==> config.mk <==
export PLATFORM = ihp-sg13g2
export DESIGN_NAME = uart_tx
export DESIGN_NICKNAME = d
export VERILOG_FILES = /design/src/rtl/uart_pkg.sv /design/src/rtl/uart_baud_gen.sv /design/src/rtl/uart_tx.sv
export SDC_FILE = /design/constraint.sdc
export NUM_CORES = 1
export LEC_CHECK = 0
export BUFFER_PORTS_ARGS = -buffer_cell sg13g2_buf_2
export CORE_MARGIN = 22
export CORE_UTILIZATION = 55
export DETAILED_ROUTE_END_ITERATION = 12
export GPL_ROUTABILITY_DRIVEN = 1
export PLACE_DENSITY = 0.77
export SYNTH_ARGS = -nofsm -noshare
export SYNTH_HDL_FRONTEND = slang
export SYNTH_SLANG_ARGS = --single-unit
export TNS_END_PERCENT = 1
==> constraint.sdc <==
create_clock -name clk -period 1.3 [get_ports clk]
set_input_delay 0.195 -clock clk [delete_from_list [all_inputs] [get_ports clk]]
set_output_delay 0.195 -clock clk [all_outputs]
set_load 0.02 [all_outputs]
==> src/rtl/uart_pkg.sv <==
`default_nettype none
// ------------------------------------------------------------------
// uart_pkg : shared UART state encoding and line constants (rev 1.0)
// ------------------------------------------------------------------
package uart_pkg;

  localparam int   DATA_BITS  = 8;
  localparam logic IDLE_LEVEL = 1'b1;

  typedef enum logic [2:0] {
    ST_IDLE   = 3'd0,
    ST_START  = 3'd1,
    ST_DATA   = 3'd2,
    ST_PARITY = 3'd3,
    ST_STOP   = 3'd4
  } uart_state_e;

endpackage
`default_nettype wire

==> src/rtl/uart_baud_gen.sv <==
`default_nettype none
// ------------------------------------------------------------------
// uart_baud_gen : bit-period counter emitting one tick per serial bit (rev 1.0)
// ------------------------------------------------------------------
module uart_baud_gen #(
  parameter int CLKS_PER_BIT = 16
) (
  input  logic clk,
  input  logic rst,
  input  logic enable,
  input  logic clear,
  output logic bit_tick
);

  localparam int CNT_W = (CLKS_PER_BIT > 2) ? $clog2(CLKS_PER_BIT) : 1;
  localparam logic [CNT_W-1:0] LAST = CNT_W'(CLKS_PER_BIT - 1);

  logic [CNT_W-1:0] count;

  always_ff @(posedge clk) begin
    if (rst || clear) begin
      count <= '0;
    end else if (enable) begin
      count <= (count == LAST) ? '0 : count + CNT_W'(1);
    end
  end

  assign bit_tick = enable && (count == LAST);

endmodule
`default_nettype wire

==> src/rtl/uart_tx.sv <==
`default_nettype none
// ------------------------------------------------------------------
// uart_tx : 8N1 UART transmitter, LSB first, optional even parity (rev 1.0)
// ------------------------------------------------------------------
module uart_tx
  import uart_pkg::*;
#(
  parameter int CLKS_PER_BIT = 16,
  parameter int PARITY_EN    = 0
) (
  input  logic                 clk,
  input  logic                 rst,
  input  logic                 enable,
  input  logic                 wr_en,
  input  logic [DATA_BITS-1:0] tx_data,
  output logic                 tx,
  output logic                 busy,
  output logic                 tx_done
);

  localparam bit HAS_PARITY = (PARITY_EN != 0);

  uart_state_e          state, state_next;
  logic [DATA_BITS-1:0] shift, shift_next;
  logic [2:0]           bit_idx, bit_idx_next;
  logic                 parity, parity_next;
  logic                 tx_next, busy_next, done_next;
  logic                 accept;
  logic                 bit_tick;

  assign accept = (state == ST_IDLE) && wr_en;

  uart_baud_gen #(
    .CLKS_PER_BIT(CLKS_PER_BIT)
  ) u_baud (
    .clk     (clk),
    .rst     (rst),
    .enable  (enable && (state != ST_IDLE)),
    .clear   (enable && accept),
    .bit_tick(bit_tick)
  );

  always_ff @(posedge clk) begin
    if (rst) begin
      state   <= ST_IDLE;
      shift   <= '0;
      bit_idx <= '0;
      parity  <= 1'b0;
      tx      <= IDLE_LEVEL;
      busy    <= 1'b0;
      tx_done <= 1'b0;
    end else if (enable) begin
      state   <= state_next;
      shift   <= shift_next;
      bit_idx <= bit_idx_next;
      parity  <= parity_next;
      tx      <= tx_next;
      busy    <= busy_next;
      tx_done <= done_next;
    end
  end

  // tx is registered, so each bit boundary loads the level of the bit that follows it.
  always_comb begin
    state_next   = state;
    shift_next   = shift;
    bit_idx_next = bit_idx;
    parity_next  = parity;
    tx_next      = tx;
    busy_next    = busy;
    done_next    = 1'b0;
    unique case (state)
      ST_IDLE: begin
        tx_next = IDLE_LEVEL;
        if (accept) begin
          shift_next   = tx_data;
          parity_next  = ^tx_data;
          bit_idx_next = '0;
          busy_next    = 1'b1;
          tx_next      = 1'b0;
          state_next   = ST_START;
        end
      end
      ST_START: begin
        if (bit_tick) begin
          tx_next    = shift[0];
          state_next = ST_DATA;
        end
      end
      ST_DATA: begin
        if (bit_tick) begin
          shift_next   = shift >> 1;
          bit_idx_next = bit_idx + 3'd1;
          if (bit_idx == 3'(DATA_BITS - 1)) begin
            state_next = HAS_PARITY ? ST_PARITY : ST_STOP;
            tx_next    = HAS_PARITY ? parity : IDLE_LEVEL;
          end else begin
            tx_next = shift[1];
          end
        end
      end
      ST_PARITY: begin
        if (bit_tick) begin
          tx_next    = IDLE_LEVEL;
          state_next = ST_STOP;
        end
      end
      ST_STOP: begin
        if (bit_tick) begin
          tx_next    = IDLE_LEVEL;
          busy_next  = 1'b0;
          done_next  = 1'b1;
          state_next = ST_IDLE;
        end
      end
      default: begin
        state_next = ST_IDLE;
      end
    endcase
  end

endmodule
`default_nettype wire

# Word-level counts from Yosys, hierarchy flattened

Index checks and enable logic that the tools add are counted.

Bits in registers: 21
Logic and storage cells: 62

$add $sub $neg: 2
Equality and inequality tests: 13
Muxes and demuxes: 25
Reduce and logical (&&, ||, !) cells: 15

Operators with widths:

| cell                                                | count |
|---|---|
| two-way mux 3 bit                                   | 8 |
| two-way mux 8 bit                                   | 2 |
| one-hot mux 8 bit (2 select lines)                  | 1 |
| one-hot mux 3 bit (5 select lines)                  | 1 |
| != test 2 bit, second input constant                | 6 |
| two-way mux 1 bit                                   | 9 |
| AND reduction 4 bit                                 | 2 |
| AND reduction 7 bit                                 | 1 |
| equality test 3 x 2 -> 1 bit, second input constant | 2 |
| equality test 3 bit, second input constant          | 2 |
| one-hot mux 3 bit (2 select lines)                  | 1 |
| AND reduction 5 bit                                 | 1 |
| adder 4 x 1 -> 4 bit, second input constant         | 1 |
| equality test 4 bit, second input constant          | 1 |
| logical AND 1 bit                                   | 4 |
| two-way mux 4 bit                                   | 1 |
| one-hot mux 1 bit (4 select lines)                  | 1 |
| nonzero test 2 bit                                  | 2 |
| nonzero test 4 bit                                  | 1 |
| adder 3 x 1 -> 3 bit, second input constant         | 1 |
| equality test 3 x 1 -> 1 bit, second input constant | 1 |
| logical NOT 3 bit                                   | 1 |
| nonzero test 3 bit                                  | 1 |
| != test 2 x 1 -> 1 bit, second input constant       | 1 |
| other kinds (3)                                     | 3 |

# Longest topological paths before layout

Gate-level depths: netlist of the first run.

Depth in word-level cells: 5
Gate-level depth with buffers: 6
Depth with buffers taken out: 4

# Cells and area by module

A second synthesis of the first run with hierarchy kept.

Cells, all modules: 142
Area, all modules: 2271.6 um^2

Modules (own cells, without submodules):

| module        | instances | cells each | area each (um^2) | sequential area each (um^2) |
|---|---|---|---|---|
| uart_tx       | 1         | 125        | 1934.2           | 832.8 |
| uart_baud_gen | 1         | 17         | 337.5            | 196.0 |

# Worst setup path before layout of the first run

Ideal clock, no wire load.

Path kind: reg-to-reg
Start point: register state[1]
End point: register bit_idx[1]
Arrival time: 0.830 ns
Required time: 1.169 ns
Slack: 0.339 ns
Stages on the path, launching flop included: 7
Path buffers: 2
Period minus slack after synthesis: 0.961 ns
Cell sequence: dfrbpq_1 nor2b_2 buf_8 and3_1 buf_8 a21oi_1 nor3_1

Word-level cells in the longest chain between the ends: 5

Ends and longest elaborated chain:

| what                                 | RTL line            | source |
|---|---|---|
| from (decl)                          | uart_tx.sv:23       | `uart_state_e state, state_next;` |
| from (signal assigned)               | uart_tx.sv:53       | `state <= state_next;` |
| nonzero test 3 bit                   | uart_tx.sv:38       | `.enable (enable && (state != ST_IDLE)),` |
| logical AND 1 bit                    | uart_tx.sv:38       |  |
| logical AND 1 bit                    | uart_baud_gen.sv:28 | `assign bit_tick = enable && (count == LAST);` |
| != test 2 bit (no source line)       | -                   |  |
| AND reduction 4 bit (no source line) | -                   |  |
| to (signal assigned)                 | uart_tx.sv:55       | `bit_idx <= bit_idx_next;` |
| to (decl)                            | uart_tx.sv:25       | `logic [2:0] bit_idx, bit_idx_next;` |

Parallel ways exist; a longest one is shown, timed or not.
A chain may end at the register's enable or synchronous reset.

# Worst setup path in the final report of the first run

Start point: register state[1]
End point: register shift[4]

Word-level cells in the longest chain between the ends: 5

Ends and longest elaborated chain:

| what                                 | RTL line            | source |
|---|---|---|
| nonzero test 3 bit                   | uart_tx.sv:38       |  |
| logical AND 1 bit                    | uart_tx.sv:38       |  |
| logical AND 1 bit                    | uart_baud_gen.sv:28 |  |
| != test 2 bit (no source line)       | -                   |  |
| AND reduction 4 bit (no source line) | -                   |  |
| to (signal assigned)                 | uart_tx.sv:54       | `shift <= shift_next;` |
| to (decl)                            | uart_tx.sv:24       | `logic [DATA_BITS-1:0] shift, shift_next;` |

Parallel ways exist; a longest one is shown, timed or not.

==> impl_metrics.csv, run 1 <==
group,metric,value,unit
status,run_status,"complete, no violations",
route,route.layer.metal2.wl,2.05,mm
cts,tritoncts_clock_tree,"built",
layout,area_of_the_multi_input_gates,0.00103,mm2
cts,clock_tree.root_cell,"buf_2",
route,drc,0,
pwr,vdd_drop_max,9.60,mV
route,wl_metal4,180,um
floorplan,fp.dieArea,0.0117,mm2
sta,worst_case_clock_skew,7.23,ps
grt,largest_net_degree_at_the_start_of_global_routing,9,
critical_path,sequence_of_cells_on_the_critical_path,"nor2b_2 > and2_1 > buf_1 > a221oi_1 > nor3_1",
synthesis,post_synth.cell_area_avg,15.6,um2
cts,cts_made_buffers,5,
sta,final.setup.tns,0,ps
floorplan,floorplan.io_pins,15,
synthesis,synthesis.yosys.warnings,1,
route,vias_per_cell,6.12,
place,detailed_place_hpwl,3.02,mm
route,post_drt_wl_per_cell,20.6,um
sta,rsz0062_at_grt,"false",
grt,first_global_vias,1127,
critical_path,max_stage_delay,280,ps
critical_path,timing.critical_path.depth,5,
floorplan,coreArea,0.00386,mm2
route,postRouteWirelength,3.89,mm
synthesis,synth_comb_area_leader,"simple AND/OR/NAND/NOR gates",
route,antenna_left,0,
sta,finalWorstSetupSlack,123,ps
sta,maxSlewViolCount,0,
critical_path,worst_setup_path_end_kind,"flop",
cts,cts_htree_levels,2,
place,post-place-ws,158,ps
critical_path,worstPathBufferInverterCount,1,
sta,achievable-frequency,0.850,GHz
critical_path,critPathTopFamily,"simple AND/OR/NAND/NOR gates",
worst_hold_path,hold_path.class,"input pin to flop",
layout,layout.filler_cells,211,
grt,global_route_wire_length_before_repair,6.42,mm
synthesis,synth.area.mux_share,1.59,%
critical_path,critPathLaunchType,"flop",
grt,grt_antenna_before_repair,0,
synthesis,synth-xor-area-share,2.55,%
critical_path,r2r.worst_path.cells,5,
sta,worst_slew_pin_slew,214,ps
floorplan,nWellTaps,0,
floorplan,die_width,108,um
sta,maxSlewHeadroom,91.5,%
route,dr_wl_metal3,1.66,mm
critical_path,crit_type,"flop to flop",
layout,num_antenna_cells,0,
cts,post-cts-setup-buffers,0,
synthesis,synth_top_flop_cell,"dfrbpq_1",
sta,fanout_violations,0,
sta,finalWorstPathRequiredPeriod,1180,ps
layout,synthToLayoutAreaGrowth,13.0,%
layout,final_nets,200,
floorplan,placementRows,16,
critical_path,timing.critical_path.required,1370,ps
critical_path,end_point_of_the_critical_path,"shift[4]$_SDFFE_PP0P_",
cts,cts_repair_resize_count,0,
synthesis,synth_compound_area_share,15.2,%
cts,clkSlewWorstSetupHoldPaths,70,ps
cts,cts_num_sinks,21,
place,port_buffers,14,
cts,clock_latency,200,ps
synthesis,synth_area,0.00228,mm2
critical_path,timing.critical_path.arrival,1240,ps
place,finalWeightedCongestion,0.487,
route,detail_route.first_pass.iterations,4,
layout,final-seq-area,0.00103,mm2
synthesis,ys_seq_area_share,45.1,%
synthesis,synth_simple_gate_area_share,25.9,%
synthesis,ys_seq_elements,21,
synthesis,netlist-cell-type-count,27,
sta,layout_worst_path_cycle_share,90.5,%
synthesis,syn_inst,146,
flow_run,cap_violations,0,
critical_path,regToRegEndpoint,"shift[4]$_SDFFE_PP0P_",
critical_path,cp-startpoint,"state[1]$_SDFFE_PP0P_",
floorplan,starting_density,59.1,%
layout,final_layout_size_suffix_gt1_share,12.7,%
critical_path,r2r_slack,120,ps
sta,finalHoldViolCount,0,
grt,grt.overflow.total,0,
route,drt_first_iter_violations,88,
route,via_count,1157,
cts,cts_buffer_depth,2,
critical_path,cpMaxStageDelayCell,"dfrbpq_1",
floorplan,floorplan.die.height,108,um
grt,grt_util_all_layers,4.79,%
sta,report.final.setup_viol,0,
pwr,power.leakage,86.8,nW
critical_path,timing.rr.start,"state[1]$_SDFFE_PP0P_",
pwr,power-per-cell-area,490,mW/mm2
cts,cts_hold_buffers,0,
critical_path,path_max_fanout,8,
## cells in the mapped netlist, types with 2 or more instances
| master | number | area [um2] |
|---|---|---|
| or2_1 | 2 | 18.1 |
| nand3_1 | 9 | 81.6 |
| a221oi_1 | 12 | 174 |
| o21ai_1 | 4 | 36.3 |
| inv_1 | 14 | 76.2 |
| nand2_1 | 7 | 50.8 |
| mux2_1 | 2 | 36.3 |
| nand2b_1 | 4 | 36.3 |
| dfrbpq_1 | 21 | 1030 |
| buf_8 | 3 | 70.8 |
| xor2_1 | 4 | 58.1 |
| buf_1 | 2 | 14.5 |
| and2_1 | 4 | 36.3 |
| buf_2 | 4 | 36.3 |
| nor2b_2 | 2 | 25.4 |
| a21oi_1 | 15 | 136 |
| nor3_1 | 20 | 181 |
| nor2_1 | 4 | 29.0 |
| nand4_1 | 5 | 54.4 |
## report_power, final
group          switching, W  internal [W]
clock              0.000144     0.0000838
sequential        0.0000135      0.000899
combinational     0.0000678     0.0000547
total              0.000225       0.00104
## state kept, by name (all words and copies together), names as in the netlist
name          count
shift             8
u_baud.count      4
bit_idx           3
state             3
busy              1
tx                1
tx_done           1
## final cells by class
| cell class | instances | area share, % |
|---|---|---|
| Inverter | 14 | 2.96 |
| Clock inverter | 3 | 0.634 |
| Clock buffer | 5 | 1.76 |
| Tie cell | 21 | 5.92 |
| Multi-Input combinational cell | 100 | 40.1 |
| Sequential cell | 21 | 39.9 |
| Timing Repair Buffer | 25 | 8.73 |
## cells in the final DEF, fill, tap and decap left out, types with 2 or more instances in the layout
cell      netlist  final
nand2b_1        4      4
nor2_1          4      4
and2_1          4      4
nand3_1         9      9
nor2b_2         2      2
xor2_1          4      4
a221oi_1       12     12
tiehi           1     21
nor3_1         20     20
mux2_1          2      2
nand2_1         7      7
inv_1          14     17
a21oi_1        15     15
nand4_1         5      5
o21ai_1         4      4
buf_1           2      9
dfrbpq_1       21     21
or2_1           2      2
buf_2           4     20
## cell families after synthesis
logic type,after synthesis
compound gates,31
xor+xnor,4
buf+inv,24
flops,21
mux,2
other cells,1
simple gates,63
## worst register-to-register path, stage delays in order (launching register included)
cell,delay [ps]
dfrbpq_1,280
nor2b_2,180
and2_1,170
buf_1,170
a221oi_1,120
nor3_1,110
## how the worst min path moves through the flow
stage | from | endpoint | slack [ps] | depth (start not counted)
final | tx_data[7] | shift[7]$_SDFFE_PP0P_ | 150 | 3
after floorplan | bit_idx[2]$_SDFFE_PP0P_ | bit_idx[2]$_SDFFE_PP0P_ | 280 | 2
after global placement | tx_done$_SDFFE_PP0P_ | tx_done$_SDFFE_PP0P_ | 290 | 2
after CTS | tx_data[7] | shift[7]$_SDFFE_PP0P_ | 150 | 3
after global routing | tx_data[7] | shift[7]$_SDFFE_PP0P_ | 140 | 3
after detailed placement | tx_done$_SDFFE_PP0P_ | tx_done$_SDFFE_PP0P_ | 290 | 2
## per-stage QoR
stage	util [%]	hold slack (ps)	power, W	cell area [um2]	std cells
3_3_place_gp	65.1	290	0.00104	2510	181
3_5_place_dp	65.1	291	0.00105	2510	181
6_report	66.7	154	0.00126	2580	189
4_1_cts	66.7	154	0.00127	2580	189
5_1_grt	66.7	140	0.00131	2580	189
2_1_floorplan	-	280	0.00102	2430	166
## layer usage
layer / global-route usage [%] / vias to the layer above / share of wire, %
Metal3: 6.80 / 38 / 43
Metal2: 13.1 / 518 / 53
Metal4: 0.161 / 0 / 4.6
Metal5: 0 / - / 0
Metal1: - / 601 / -
Note: power is estimated with default switching activity, not from simulation.
==> run 2: changes to the inputs <==
==> constraint.sdc (replaced) <==
create_clock -name clk -period 1.3 [get_ports clk]
set_input_delay 0.325 -clock clk [delete_from_list [all_inputs] [get_ports clk]]
set_output_delay 0.325 -clock clk [all_outputs]
set_load 0.02 [all_outputs]
==> run 2 against run 1 <==
Via count increased by 0.43%. Register-to-register slack improved by 60 ps. Clock skew decreased by 2.9 ps. Setup slack improved by 56 ps. Clock power decreased by 4%. Sequential share of layout area decreased by 0.24 points.
==> impl_metrics.csv, run 2 (same netlist as run 1, synthesis figures left out) <==
group,metric,value,unit
grt,grt.overflow.total,0,
cts,cts_repair_resize_count,0,
cts,post-cts-setup-buffers,0,
route,postRouteWirelength,4.04,mm
sta,achievable-frequency,0.892,GHz
sta,layout_worst_path_cycle_share,86.2,%
pwr,switching_fraction,17.3,%
worst_hold_path,hold_path.class,"input pin to flop",
layout,finalNonFillerCells,193,
route,vias_per_cell,6.02,
cts,clock_tree.root_cell,"buf_2",
grt,grt_antenna_before_repair,0,
critical_path,cpMaxStageDelayCell,"dfrbpq_1",
sta,finalWorstPathRequiredPeriod,1120,ps
place,detailed_place_hpwl,3.12,mm
critical_path,timing.critical_path.required,1380,ps
critical_path,worst_setup_path_end_kind,"flop",
critical_path,max_stage_delay,260,ps
critical_path,worstPathBufferInverterCount,1,
layout,final_nets,204,
cts,cts_buffer_depth,2,
place,finalWeightedCongestion,0.488,
pwr,internal-power,0.00104,W
grt,global_route_wire_length_before_repair,6.72,mm
floorplan,starting_density,59.1,%
route,drt_first_iter_violations,91,
floorplan,nWellTaps,0,
sta,fanout_violations,0,
sta,worst_slew_pin_slew,210,ps
layout,num_antenna_cells,0,
route,post_drt_wl_per_cell,20.9,um
route,antenna_left,0,
floorplan,die_width,108,um
sta,maxSlewHeadroom,91.6,%
grt,grt_util_all_layers,4.98,%
pwr,power.clock.fraction,17.4,%
floorplan,fp.dieArea,0.0117,mm2
critical_path,critPathLaunchType,"flop",
floorplan,floorplan.die.height,108,um
critical_path,sequence_of_cells_on_the_critical_path,"nor2_1 > nand3_1 > buf_1 > a221oi_1 > nor3_1",
pwr,seqPwrFrac,73.0,%
floorplan,floorplan.io_pins,15,
pwr,vdd_drop_max,3.35,mV
layout,reg_top3,"shift (8), u_baud.count (4)",
sta,report.final.setup_viol,0,
layout,top_register_by_number_of_flip_flops,"shift",
cts,cts_num_sinks,21,
layout,final_layout_size_suffix_gt1_share,12.4,%
place,port_buffers,14,
route,detail_route.first_pass.iterations,4,
critical_path,crit_type,"flop to flop",
cts,cts_hold_buffers,0,
sta,maxSlewViolCount,0,
sta,finalHoldViolCount,0,
layout,synthToLayoutAreaGrowth,13.8,%
grt,first_global_vias,1113,
cts,cts_htree_levels,2,
layout,mostFrequentLayoutCells,"tiehi (21), nor3_1 (20), dfrbpq_1 (20)",
critical_path,timing.critical_path.arrival,1200,ps
layout,leading_cell_type_in_the_layout_fill_and_taps_excluded,"tiehi",
sta,final.setup.tns,0,ps
grt,largest_net_degree_at_the_start_of_global_routing,9,
route,via_count,1162,
place,dpl.cell_count,185,
sta,rsz0062_at_grt,"false",
cts,cts_made_buffers,5,
cts,clock_latency,200,ps
critical_path,critPathTopFamily,"simple AND/OR/NAND/NOR gates",
pwr,power-per-cell-area,483,mW/mm2
critical_path,path_max_fanout,7,
route,drc,0,
pwr,power.leakage,89.3,nW
cts,tritoncts_clock_tree,"built",
status,run_status,"complete, no violations",
layout,largest_register_ff_count,8,
floorplan,placementRows,16,
floorplan,coreArea,0.00386,mm2
cts,clkSlewWorstSetupHoldPaths,60,ps
pwr,power_frac_comb,9.7,%
flow_run,cap_violations,0,
sta,worst_case_clock_skew,4.35,ps
sta,fin_hold_ws,309,ps
pwr,netSwitchingPower,0.000216,W
==> run 2: through the flow <==
stage | worst slack, ps | util (%) | cell area (um2) | total power, W
global placement | 155 | 65.6 | 2530 | 0.00104
detailed placement | 130 | 65.6 | 2530 | 0.00105
global route | 44.2 | 67.2 | 2600 | 0.00131
CTS | 133 | 67.2 | 2590 | 0.00126
floorplan | 242 | - | 2430 | 0.00102
finish | 179 | 67.2 | 2600 | 0.00125
==> run 2: worst paths after layout <==
path	start	end	slack [ps]	depth (start not counted)
worst max register to register	state[0]$_SDFFE_PP0P_	shift[1]$_SDFFE_PP0P_	180	5
worst min register to register	tx_done$_SDFFE_PP0P_	tx_done$_SDFFE_PP0P_	320	2
worst max-delay path	state[0]$_SDFFE_PP0P_	shift[1]$_SDFFE_PP0P_	180	5
worst min-delay path	tx_data[7]	shift[7]$_SDFFE_PP0P_	310	3
==> run 2: routing by layer <==
metal   GRT usage (%)  wire length, um  up-vias
Metal1              -                -      610
Metal2           13.5             2170      513
Metal3           7.25             1710       39
Metal4              0              167        0
Metal5              0                0        -
==> run 2: tightest hold or removal path: cells and delay by family <==
kind / cells / cell delay, ps
compound gates: 1 / 60
buf+inv: 1 / 60
simple gates: 1 / 30
==> run 2: area by class of cell <==
type                    count  area [um2]
clock buffers               5        45.4
repair buffers             29         243
fillers                   195        1260
multi-input cells         100        1030
inverters                  14        76.2
clock inverters             3        16.3
tie cells                  21         152
flip-flops and latches     21        1030
==> run 2: power by group through the flow <==
| stage | Combinational [W] | Clock (W) | Sequential (W) |
|---|---|---|---|
| 2_1_floorplan | 0.0000886 | 0 | 0.000927 |
| 3_3_place_gp | 0.000116 | 0 | 0.000927 |
| 3_5_place_dp | 0.000119 | 0 | 0.000929 |
| 4_1_cts | 0.000120 | 0.000231 | 0.000913 |
| 5_1_grt | 0.000135 | 0.000259 | 0.000913 |
| 6_report | 0.000121 | 0.000218 | 0.000914 |
==> run 3: changes to the inputs <==
Settings changed: ABC_AREA from default to 1.
==> run 3 against run 2 <==
Area after synthesis decreased by 1.4%. Clock power increased by 4%. Count of clock-buffer cells in the layout unchanged. Cell count increased by 2.1%.
==> impl_metrics.csv, run 3 <==
group,metric,value,unit
critical_path,cpMaxStageDelayCell,"dfrbpq_1",
route,route.layer.metal2.wl,2.00,mm
floorplan,floorplan.io_pins,15,
sta,report.final.setup_viol,0,
critical_path,path_max_fanout,5,
route,vias_per_cell,5.19,
synthesis,synth.most_common_cell,"dfrbpq_1",
sta,worst_slew_pin_slew,233,ps
synthesis,post_synth_most_frequent_cells,"dfrbpq_1 (21), nor2_1 (20), nand2_1 (19)",
place,detailed_place_hpwl,2.94,mm
critical_path,timing.critical_path.required,1360,ps
sta,maxSlewViolCount,0,
grt,global_route_wire_length_before_repair,6.23,mm
route,drt_first_iter_violations,72,
synthesis,post-synth-top-area-cell,"dfrbpq_1",
sta,finalHoldViolCount,0,
place,finalWeightedCongestion,0.475,
synthesis,ys_seq_area_share,45.7,%
flow_run,cap_violations,0,
synthesis,ys_seq_elements,21,
layout,final_nets,208,
worst_hold_path,hold_path.class,"flop to flop",
sta,achievable-frequency,0.898,GHz
status,run_status,"complete, no violations",
sta,fanout_violations,0,
grt,grt_antenna_before_repair,0,
sta,maxSlewHeadroom,90.7,%
critical_path,crit_type,"flop to flop",
cts,clock_tree.root_cell,"buf_2",
floorplan,starting_density,58.3,%
layout,top_register_by_number_of_flip_flops,"shift",
route,antenna_left,0,
cts,clock_latency,190,ps
sta,layout_worst_path_cycle_share,85.7,%
layout,largest_register_ff_count,8,
grt,grt_util_all_layers,4.89,%
layout,mostFrequentLayoutCells,"dfrbpq_1 (21), tiehi (21), nor2_1 (20), buf_2 (20), nand2_1 (19)",
sta,final.setup.tns,0,ps
critical_path,timing.critical_path.arrival,1180,ps
route,detail_route.first_pass.iterations,4,
synthesis,synthTopCellsByArea,"dfrbpq_1 (46%), nor3_2 (7.3%), nor2_1 (6.5%)",
floorplan,fp.dieArea,0.0117,mm2
grt,largest_net_degree_at_the_start_of_global_routing,9,
layout,final_layout_size_suffix_gt1_share,25.9,%
pwr,fin_total_pwr,0.00174,W
synthesis,synth_top_flop_cell,"dfrbpq_1",
route,post_drt_wl_per_cell,18.4,um
floorplan,floorplan.die.height,108,um
layout,synthToLayoutAreaGrowth,14.8,%
cts,cts_made_buffers,5,
cts,cts_repair_resize_count,0,
sta,worst_case_clock_skew,5.92,ps
pwr,vdd_drop_max,6.48,mV
grt,first_global_vias,1124,
place,port_buffers,14,
critical_path,worst_setup_path_end_kind,"flop",
floorplan,nWellTaps,0,
sta,rsz0062_at_grt,"false",
layout,num_antenna_cells,0,
cts,cts_hold_buffers,0,
pwr,power.leakage,88.3,nW
pwr,power-per-cell-area,673,mW/mm2
synthesis,syn_inst,152,
route,via_count,1023,
synthesis,synth_top_cell_area_share,45.7,%
cts,cts_buffer_depth,2,
route,drc,0,
route,postRouteWirelength,3.63,mm
critical_path,crit_top_cell,"nor2_2",
cts,cts_num_sinks,21,
route,dr_wl_metal3,1.61,mm
critical_path,sequence_of_cells_on_the_critical_path,"nor2_2 > nand3_1 > nand2_2 > nor2_2 > nand2_2 > buf_1 > nor2_2 > nor3_2",
synthesis,synth_area,0.00225,mm2
floorplan,placementRows,16,
cts,clkSlewWorstSetupHoldPaths,70,ps
synthesis,synthesis.yosys.warnings,1,
cts,post-cts-setup-buffers,0,
sta,finalWorstPathRequiredPeriod,1110,ps
layout,reg_top3,"shift (8), u_baud.count (4)",
route,wl_metal4,22,um
cts,tritoncts_clock_tree,"built",
cts,cts_htree_levels,2,
grt,grt.overflow.total,0,
floorplan,coreArea,0.00386,mm2
synthesis,post_synth.cell_area_avg,14.8,um2
route,routed.top_layer,"Metal4",
critical_path,max_stage_delay,250,ps
critical_path,critPathLaunchType,"flop",
synthesis,netlist-cell-type-count,24,
floorplan,die_width,108,um
## run 3: metal layers
| metal | track usage [%] | vias up |
|---|---|---|
| Metal1 | - | 570 |
| Metal2 | 12.5 | 445 |
| Metal3 | 7.70 | 8 |
| Metal4 | 0 | 0 |
| Metal5 | 0 | - |
## run 3: final cells by class
cell class              count  area [um2]
clock buffers               5        45.4
clock inverters             3        16.3
fillers                   212        1280
inverters                  15        88.9
multi-input cells         112        1080
flip-flops and latches     21        1030
tie cells                  21         152
repair buffers             20         172
## run 3: through the flow
step / instance area (um2) / hold WS [ps] / setup slack, ps / std cells / utilization, %
2_1_floorplan: 2400 / 260 / 301 / 172 / -
3_3_place_gp: 2520 / 272 / 116 / 189 / 65.3
3_5_place_dp: 2520 / 286 / 101 / 189 / 65.3
4_1_cts: 2580 / 304 / 191 / 197 / 66.9
5_1_grt: 2580 / 308 / 53.9 / 197 / 66.9
6_report: 2580 / 296 / 186 / 197 / 66.9
## run 3: worst paths after layout
path	start	endpoint	slack (ps)	cells after the start
worst min register to register	bit_idx[1]$_SDFFE_PP0P_	bit_idx[1]$_SDFFE_PP0P_	300	2
worst max register to register	state[0]$_SDFFE_PP0P_	shift[0]$_SDFFE_PP0P_	190	8
worst max-delay path	state[0]$_SDFFE_PP0P_	shift[0]$_SDFFE_PP0P_	190	8
worst min-delay path	bit_idx[1]$_SDFFE_PP0P_	bit_idx[1]$_SDFFE_PP0P_	300	2
## run 3: critical path: cells and delay by family, from the launching register on
| family | cells | cell delay [ps] |
|---|---|---|
| flip-flops | 1 | 250 |
| AND/OR/NAND/NOR | 7 | 590 |
| buffers and inverters | 1 | 150 |
## run 3: cell families (layout without fill, tap and decap cells)
group | Yosys count | after routing | synth area share (%)
multiplexers | 1 | 1 | 0.806
buffers and inverters | 18 | 43 | 5.97
AO/OA/AOI/OAI | 19 | 19 | 7.82
other | 1 | 21 | 0.323
AND/OR/NAND/NOR | 92 | 92 | 39.4
flip-flops | 21 | 21 | 45.7
## run 3: power breakdown
part / internal, W / switching [W]
logic: 0.000201 / 0.000268
clock network: 0.0000840 / 0.000141
registers: 0.000996 / 0.0000488
